[config.mk]
export PLATFORM = ihp-sg13g2
export DESIGN_NAME = s27
export DESIGN_NICKNAME = d
export VERILOG_FILES = /design/src/rtl/s27.sv
export SDC_FILE = /design/constraint.sdc
export NUM_CORES = 1
export LEC_CHECK = 0
export BUFFER_PORTS_ARGS = -buffer_cell sg13g2_buf_4
export CAP_MARGIN = 20
export CORE_AREA = 20 20 83 86
export CTS_BUF_LIST = sg13g2_buf_4 sg13g2_buf_8
export CTS_CLUSTER_SIZE = 7
export DETAILED_ROUTE_END_ITERATION = 7
export DIE_AREA = 0 0 103 106
export PLACE_DENSITY = 0.3
export SLEW_MARGIN = 40
export SYNTH_ARGS = -nofsm -noshare
export SYNTH_HDL_FRONTEND = slang
export SYNTH_SLANG_ARGS = --single-unit
[constraint.sdc]
create_clock -name CK -period 0.8 [get_ports CK]
set_clock_uncertainty 0.05 [all_clocks]
set_input_delay 0.16 -clock CK [delete_from_list [all_inputs] [get_ports CK]]
set_output_delay 0.16 -clock CK [all_outputs]
set_load 0.01 [all_outputs]
[src/rtl/s27.sv]
// s27: ISCAS-89 s27 sequential benchmark, three flip-flops with a Mealy output G17.
module s27 (
    input  logic CK,
    input  logic RN,
    input  logic G0,
    input  logic G1,
    input  logic G2,
    input  logic G3,
    output logic G17
);
    logic g5, g6, g7;
    logic g8, g9, g10, g11, g12, g13, g14, g15, g16;
    always_comb begin
        g14 = ~G0;
        g8  = g14 & g6;
        g12 = ~(G1 | g7);
        g15 = g12 | g8;
        g16 = G3 | g8;
        g9  = ~(g16 & g15);
        g11 = ~(g5 | g9);
        g10 = ~(g14 | g11);
        g13 = ~(G2 | g12);
        G17 = ~g11;
    end
    always_ff @(posedge CK or negedge RN) begin
        if (!RN) begin
            g5 <= 1'b0;
            g6 <= 1'b0;
            g7 <= 1'b0;
        end else begin
            g5 <= g10;
            g6 <= g11;
            g7 <= g13;
        end
    end
endmodule

==> results of run 1 <==
-- worst min-delay path by stage --
stage                     to  cells past startpoint  slack [ns]
final                     g7                      2        0.08
after global routing      g7                      2        0.09
after CTS                 g7                      2        0.08
after detailed placement  g6                      1        0.22
after global placement    g6                      1        0.20
after floorplan           g7                      1        0.17
-- flip-flops by register name (all words and copies together) (netlist names) --
signal,flops
g5,1
g6,1
g7,1
-- metal layers --
| metal | wire (µm) | vias to the layer above | track usage |
|---|---|---|---|
| Metal1 | - | 66 | - |
| Metal2 | 180 | 56 | 0.0152 |
| Metal3 | 395 | 8 | 0.0217 |
| Metal4 | 31 | 0 | 0 |
| Metal5 | 0 | - | 0 |
-- power breakdown --
part / internal (µW) / switching (µW)
clock network: 140 / 50.5
logic: 22.1 / 12.5
registers: 212 / 2.80
total: 374 / 65.8
-- cells by family (layout without fill, tap and decap cells) --
| group | count (synthesis) | after routing | synth area share |
|---|---|---|---|
| and+or+nand+nor | 5 | 5 | 0.200 |
| DFF | 3 | 3 | 0.675 |
| AOI/OAI and AO/OA | 2 | 2 | 0.0915 |
| buffers and inverters | 1 | 14 | 0.0333 |
-- synthesized netlist by cell type --
| cell | count |
|---|---|
| dfrbpq_1 | 3 |
| nor2_1 | 2 |
| a21oi_1 | 1 |
| a22oi_1 | 1 |
| inv_2 | 1 |
| nor2_2 | 1 |
| nor2b_1 | 1 |
| or2_1 | 1 |
-- layout make-up --
cell class | instances | area (µm²)
inverters | 1 | 7.26
repair buffers | 9 | 109
fillers | 295 | 3400
multi-input cells | 7 | 63.5
flip-flops and latches | 3 | 147
clock buffers | 3 | 43.5
clock inverters | 1 | 5.44
-- per-stage QoR --
| step | TNS, ns | util | instance area, µm² | total power [µW] | hold WS (ns) |
|---|---|---|---|---|---|
| floorplan | 0 | - | 218 | 225 | 0.166 |
| global placement | 0 | 0.0808 | 305 | 244 | 0.203 |
| detailed placement | 0 | 0.0808 | 305 | 247 | 0.217 |
| CTS | -0.0547 | 0.0976 | 368 | 442 | 0.0808 |
| global route | -0.105 | 0.0995 | 376 | 458 | 0.0948 |
| finish | -0.0642 | 0.0995 | 376 | 440 | 0.0831 |
-- critical path, stage by stage (launching register included) --
cell and delay (ns):
dfrbpq_1 0.18, nor2_2 0.03, a22oi_1 0.10, or2_1 0.11
buf_4 0.09
-- cells in the final DEF (no fill, tap or decap), drive strengths merged --
cell type  Yosys  layout
or2            1       1
a22oi          1       1
buf            0      12
nor2b          1       1
nor2           3       3
a21oi          1       1
inv            1       2
dfrbpq         3       3
-- timing repair --
| item | CTS | global route |
|---|---|---|
| setup buffers | 2 | 1 |
| hold endpoints to repair | 0 | 0 |
| gates resized for setup | 0 | 0 |
| endpoints found under the setup margin | 1 | 1 |
| pin swaps | 2 | 3 |
==> flow_summary.yaml, run 1 <==
yosys:
  synth_top_area_cell: "dfrbpq_1"
  synth_area_leaders: "dfrbpq_1 (68%), nor2_1 (6.7%), nor2_2 (5.0%)"
  yosysUniqueCellTypes: 8
  yosys_warnings: 1
  synth_top_area_frac: 0.675
  synth-seq-area-share: 0.675
  postSynthAreaPerCell_um2: 19.8
  synth_area_um2: 218
  syn-num-nets: 17
  ys_ff_latch: 3
  synthCells: 11
timing:
  setup_viol: 1
  fmax_mhz: 1160
  finalCriticalPeriod_ns: 0.864
  rsz0062_at_grt: "yes"
  hold_viol: 0
  drv_fanout: 0
  setup_slack_ns: -0.0642
  drv_slew: 0
  relSlewSlack: 0.960
  tightest_slew_ns: 0.0993
  min_period_over_period: 1.08
clock_tree:
  root_buffer: "buf_4"
  clockBufferDepth: 2
  clkTransAtPathRegs_ns: 0.03
  cts_buffers: 3
  holdBufCountCts: 0
  insertion_delay_ns: 0.15
  h-tree-depth: 1
  cts_tree: "built"
  cts_sinks: 3
floorplan:
  core_um2: 3770
  die_area_um2: 10900
  start_util: 0.0577
  rows: 16
  die_h_um: 106
  pin_count: 7
  taps: 0
  die_w_um: 103
critical_path:
  reg2reg_slack_ns: 0.14
  critPathLaunchType: "flop"
  worst-path-max-fanout: 2
  path_class: "flop to output port"
  reg2reg_from: "g7"
  worstSetupStartpoint: "g7"
  reg2regPathDepth: 5
  arrival_ns: 0.65
  r2r-end: "g6"
  crit_path_end: "G17"
  crit_required_ns: 0.59
  critPathCaptureType: "output port"
final_layout:
  fin_nets: 31
  stdcell_count: 24
  area_growth_pct: 72.5
  n_antenna_cell: 0
  drive_gt1_frac: 0.458
job:
  timing.max_cap.violations: 0
min_path:
  hold_class: "input port to flop"
  min_from: "G2"
routing:
  wl_per_cell_um: 25.3
  firstDrtPassIters: 4
  drc: 0
  num_vias: 130
  ant_nets: 0
  routed_wl_um: 606
  via_per_inst: 5.42
  drt-initial-drc-count: 9
global_routing:
  grt_usage: 0.00954
  grt_max_degree: 4
  antenna_found_initial: 0
  grt_first_pass_wirelength_um: 914
  grt_pass1_vias: 138
  grt-ovfl-total: 0
power_and_ir_drop:
  powerDensity_nw_per_um2: 1170
  peakVddDrop_mv: 0.556
  p_leak_uw: 0.212
placed_design:
  dp_worst_setup_slack_ns: 0.0170
  place.gp.congestion: 0.496
  io_buffers: 6
  placed_cells: 17
status:
  status: "complete, but fails checks"
  failed_checks: "setup timing"
(Power assumes the default switching activity.)
==> run 2, diff against run 1 <==
--- a/config.mk
+++ b/config.mk
@@ -5,13 +5,13 @@
 export SDC_FILE = /design/constraint.sdc
 export NUM_CORES = 1
 export LEC_CHECK = 0
-export BUFFER_PORTS_ARGS = -buffer_cell sg13g2_buf_4
 export CAP_MARGIN = 20
 export CORE_AREA = 20 20 83 86
 export CTS_BUF_LIST = sg13g2_buf_4 sg13g2_buf_8
 export CTS_CLUSTER_SIZE = 7
 export DETAILED_ROUTE_END_ITERATION = 7
 export DIE_AREA = 0 0 103 106
+export DONT_BUFFER_PORTS = 1
 export PLACE_DENSITY = 0.3
 export SLEW_MARGIN = 40
 export SYNTH_ARGS = -nofsm -noshare
==> run 2 against run 1 <==
Compared with the run above: the flow now finishes without violations; non-clock buffer count decreased by 4; setup slack improved by 0.067 ns; sequential share of layout area increased by 8.5 points; clock power increased by 3%; global-route usage unchanged; critical path type unchanged; critical endpoint unchanged.
==> flow_summary.yaml, run 2 (synthesis results as in run 1) <==
final_layout:
  n_antenna_cell: 0
  nFillCells: 297
  area_growth_pct: 41.7
  multi_input_area_um2: 67.1
  fin_nets: 27
  drive_gt1_frac: 0.350
  layout_commonest_cell: "buf_1"
  seqCellArea_um2: 147
  mostFrequentLayoutCells: "buf_1 (4), buf_4 (3), dfrbpq_1 (3)"
  stdcell_count: 20
  postLayoutCellArea_um2: 308
  top_regs: "g5 x1, g6 x1, g7 x1"
  fin_util: 0.0817
timing:
  relSlewSlack: 0.965
  setup_viol: 0
  fmax_mhz: 1250
  min_period_over_period: 0.996
  rsz0062_at_grt: "yes"
  finalCriticalPeriod_ns: 0.797
  tightest_slew_ns: 0.0884
  setup_slack_ns: 0.00287
  hold_viol: 0
  drv_fanout: 0
  drv_slew: 0
clock_tree:
  h-tree-depth: 1
  clkTransAtPathRegs_ns: 0.03
  clockBufferDepth: 2
  cts_tree: "built"
  root_buffer: "buf_4"
  cts_buffers: 3
  cts_sinks: 3
  insertion_delay_ns: 0.15
routing:
  via_per_inst: 4.70
  drt-initial-drc-count: 16
  routed_wl_um: 602
  num_vias: 94
  wl_per_cell_um: 30.1
  ant_nets: 0
  drc: 0
  firstDrtPassIters: 4
floorplan:
  die_area_um2: 10900
  pin_count: 7
  start_util: 0.0577
  rows: 16
  core_um2: 3770
  taps: 0
  die_h_um: 106
  die_w_um: 103
global_routing:
  grt_usage: 0.00954
  antenna_found_initial: 0
  grt_max_degree: 4
  grt.busiest_layer: "Metal2"
  grt-ovfl-total: 0
  gr-usage-metal2: 0.0225
  metal4_usage: 0
  grt_use_metal3: 0.0165
  grt_first_pass_wirelength_um: 813
  grt_pass1_vias: 96
job:
  timing.max_cap.violations: 0
critical_path:
  path_class: "flop to output port"
  reg2reg_from: "g7"
  critPathLaunchType: "flop"
  worstSetupStartpoint: "g7"
  arrival_ns: 0.59
  critPathCaptureType: "output port"
  worst-path-max-fanout: 2
  crit_required_ns: 0.59
power_and_ir_drop:
  power_frac_seq: 0.500
  pwr-share-comb: 0.047
  internal-power_uw: 363
  p_switching_uw: 67.3
  p_leak_uw: 0.215
  switching_share: 0.156
  powerDensity_nw_per_um2: 1400
  peakVddDrop_mv: 0.837
  power_frac_clock: 0.453
  power_uw: 431
min_path:
  min_from: "G2"
  hold_class: "input port to flop"
placed_design:
  io_buffers: 0
  placed_cells: 11
  place.gp.congestion: 0.496
  dp_worst_setup_slack_ns: 0.130
  placed_cell_area_um2: 218
status:
  status: "finished, final reports clean"
==> run 2: changes by cell type in the layout (fill, tap and decap cells not counted), sizes merged <==
cell	delta
buf	-4
==> run 2: per-layer routing <==
layer	vias up	routed length, µm
Metal1	56	-
Metal4	0	18
Metal2	34	228
Metal5	-	0
Metal3	4	356
==> run 2: repair_timing <==
action,CTS,global route
hold buffers,0,0
setup buffers,5,0
pin swaps,3,3
gates resized for setup,0,2
endpoints found under the hold margin,0,0
endpoints found under the setup margin,1,2
==> run 2: worst paths after layout <==
kind | end | slack [ns] | depth (start not counted)
worst max register to register | g6 | 0.03 | 7
worst min-delay path | g7 | 0.007 | 1
worst min register to register | g6 | 0.23 | 1
min in group asynchronous | g7 | 0.05 | 0
worst max-delay path | G17 | 0.003 | 3
max in group asynchronous | g6 | 0.63 | 0
==> run 2: area by class of cell <==
cell class	count	share of cell area
sequential	3	0.476
clock inverter	1	0.0176
inverter	1	0.0235
clock buffer	3	0.141
multi-input combinational	7	0.218
timing repair buffer	5	0.124
==> run 2: metrics by stage <==
| step | hold WS (ns) | TNS [ns] |
|---|---|---|
| 6_report | 0.00720 | 0 |
| 5_1_grt | 0.00873 | -0.0499 |
| 4_1_cts | 0.00714 | -0.0167 |
| 3_5_place_dp | 0.169 | 0 |
| 3_3_place_gp | 0.168 | 0 |
| 2_1_floorplan | 0.166 | 0 |
==> run 2: power groups by stage <==
stage | Sequential [µW] | Clock [µW] | Combinational, µW
floorplan | 215 | 0 | 9.30
global placement | 216 | 0 | 10.4
detailed placement | 216 | 0 | 11.5
CTS | 215 | 198 | 18.5
global route | 215 | 211 | 22.9
finish | 215 | 195 | 20.2
==> run 2: worst max-delay path: stages, from the launching register on <==
cell,delay [ns]
dfrbpq_1,0.17
nor2_2,0.05
a22oi_1,0.07
or2_1,0.14
==> run 3, diff against run 2 <==
--- a/config.mk
+++ b/config.mk
@@ -5,6 +5,7 @@
 export SDC_FILE = /design/constraint.sdc
 export NUM_CORES = 1
 export LEC_CHECK = 0
+export ABC_AREA = 1
 export CAP_MARGIN = 20
 export CORE_AREA = 20 20 83 86
 export CTS_BUF_LIST = sg13g2_buf_4 sg13g2_buf_8
==> run 3 against run 2 <==
Compared with the run above: critical path depth grew 1; setup slack gained 0.021 ns; critical path type unchanged; highest routed layer is now Metal3; non-clock buffer count shrank 5.
==> flow_summary.yaml, run 3 <==
clock_tree:
  cts_tree: "built"
  cts_sinks: 3
  cts_buffers: 3
  holdBufCountCts: 0
  root_buffer: "buf_4"
  insertion_delay_ns: 0.16
  clockBufferDepth: 2
  h-tree-depth: 1
  clkTransAtPathRegs_ns: 0.03
final_layout:
  layout_commonest_cell: "nand2_2"
  multi_input_area_um2: 70.8
  n_antenna_cell: 0
  postLayoutCellArea_um2: 287
  seqCellArea_um2: 147
  fin_nets: 24
  area_growth_pct: 20.6
  mostFrequentLayoutCells: "nand2_2 (4), buf_4 (3), dfrbpq_1 (3)"
  nFillCells: 297
  fin_util: 0.0760
  top_regs: "g5 x1, g6 x1, g7 x1"
  drive_gt1_frac: 0.588
timing:
  setup_viol: 0
  drv_slew: 0
  fmax_mhz: 1290
  relSlewSlack: 0.970
  finalCriticalPeriod_ns: 0.776
  drv_fanout: 0
  hold_viol: 0
  setup_slack_ns: 0.0236
  min_period_over_period: 0.971
  rsz0062_at_grt: "yes"
  finalSetupTns_ns: 0
  tightest_slew_ns: 0.0761
yosys:
  syn-num-nets: 19
  synth_top_area_frac: 0.618
  yosysUniqueCellTypes: 7
  ys_ff_latch: 3
  synth_area_um2: 238
  synth_most_common_cell: "nand2_2"
  yosys_warnings: 1
  postSynthAreaPerCell_um2: 18.3
  synth-seq-area-share: 0.618
  synthCells: 13
  synth_top_area_cell: "dfrbpq_1"
  synth_area_leaders: "dfrbpq_1 (62%), nand2_2 (18%), inv_2 (6.1%)"
  synth_ff_type: "dfrbpq_1"
  synthTopCellsByCount: "nand2_2 (4), dfrbpq_1 (3), inv_2 (2)"
power_and_ir_drop:
  power_frac_clock: 0.460
  pwr-share-comb: 0.035
  power_frac_seq: 0.505
  powerDensity_nw_per_um2: 1480
  peakVddDrop_mv: 2.86
  p_switching_uw: 67.2
  p_leak_uw: 0.218
  switching_share: 0.158
  internal-power_uw: 358
placed_design:
  dp_worst_setup_slack_ns: 0.185
  io_buffers: 0
  place.gp.congestion: 0.517
  placed_cell_area_um2: 238
global_routing:
  grt_first_pass_wirelength_um: 712
  grt-ovfl-total: 0
  grt_usage: 0.00886
  grt_max_degree: 4
  antenna_found_initial: 0
  grt_pass1_vias: 82
critical_path:
  worst-path-max-fanout: 2
  critPathCaptureType: "output port"
  critPathLaunchType: "flop"
  arrival_ns: 0.57
  path_class: "flop to output port"
  crit_required_ns: 0.59
routing:
  drt-initial-drc-count: 14
  wl_per_cell_um: 29.4
  num_vias: 82
  routed_wl_um: 500
  drc: 0
  via_per_inst: 4.82
  firstDrtPassIters: 2
  ant_nets: 0
floorplan:
  taps: 0
  pin_count: 7
  core_um2: 3770
  start_util: 0.0630
  die_h_um: 106
  die_w_um: 103
  rows: 16
  die_area_um2: 10900
status:
  status: "finished, final reports clean"
min_path:
  hold_class: "input port to flop"
job:
  timing.max_cap.violations: 0
==> run 3: per-layer routing <==
| metal | GRT usage | wire length, µm | share of wire | vias up |
|---|---|---|---|---|
| Metal3 | 0.0191 | 311 | 0.62 | 0 |
| Metal4 | 0 | 0 | 0 | 0 |
| Metal1 | - | - | - | 48 |
| Metal2 | 0.0156 | 188 | 0.38 | 34 |
| Metal5 | 0 | 0 | 0 | - |
==> run 3: timing repair <==
action                     4_1_cts  5_1_grt
resized for setup                0        0
setup endpoints to repair        0        1
setup buffers                    0        0
==> run 3: final cells by class <==
| cell class | count | share of cell area |
|---|---|---|
| multi-input combinational | 7 | 0.247 |
| sequential | 3 | 0.513 |
| clock inverter | 1 | 0.0190 |
| clock buffer | 3 | 0.152 |
| inverter | 3 | 0.0696 |
==> run 3: kinds of logic (layout without fill, tap and decap cells) <==
logic type	Yosys count	count (layout)	share of synthesized area
buf+inv	3	7	0.0840
simple gates	6	6	0.260
flops	3	3	0.618
compound gates	1	1	0.0382
==> run 3: critical path, cell delays in order, from the launching register on <==
cell and delay, ns:
dfrbpq_1 0.17, nor2_2 0.07, nand2_2 0.05, nand2_2 0.04
nand2_2 0.08
==> run 3: worst paths after layout <==
kind                       start   to  slack (ns)  cells after the start
min in group asynchronous     RN   g5        0.05                      0
max in group asynchronous     RN   g6        0.63                      0
hold / removal                G2   g7       0.007                      1
setup reg to reg              g7   g6        0.19                      5
hold reg to reg               g7   g7        0.25                      2
setup / recovery              g7  G17        0.02                      4
==> run 3: power by group through the flow <==
stage	Clock, µW	Combinational [µW]	Sequential [µW]
6_report	196	14.9	215
3_5_place_dp	0	14.9	216
4_1_cts	198	15.0	215
3_3_place_gp	0	14.0	216
5_1_grt	210	17.0	215
2_1_floorplan	0	12.6	216
==> run 3: per-stage QoR <==
stage | std cells | total power, µW | hold slack (ns)
detailed placement | 13 | 231 | 0.167
global placement | 13 | 230 | 0.169
floorplan | 13 | 229 | 0.166
global route | 17 | 441 | 0.000561
CTS | 17 | 428 | 0.00292
finish | 17 | 425 | 0.00670
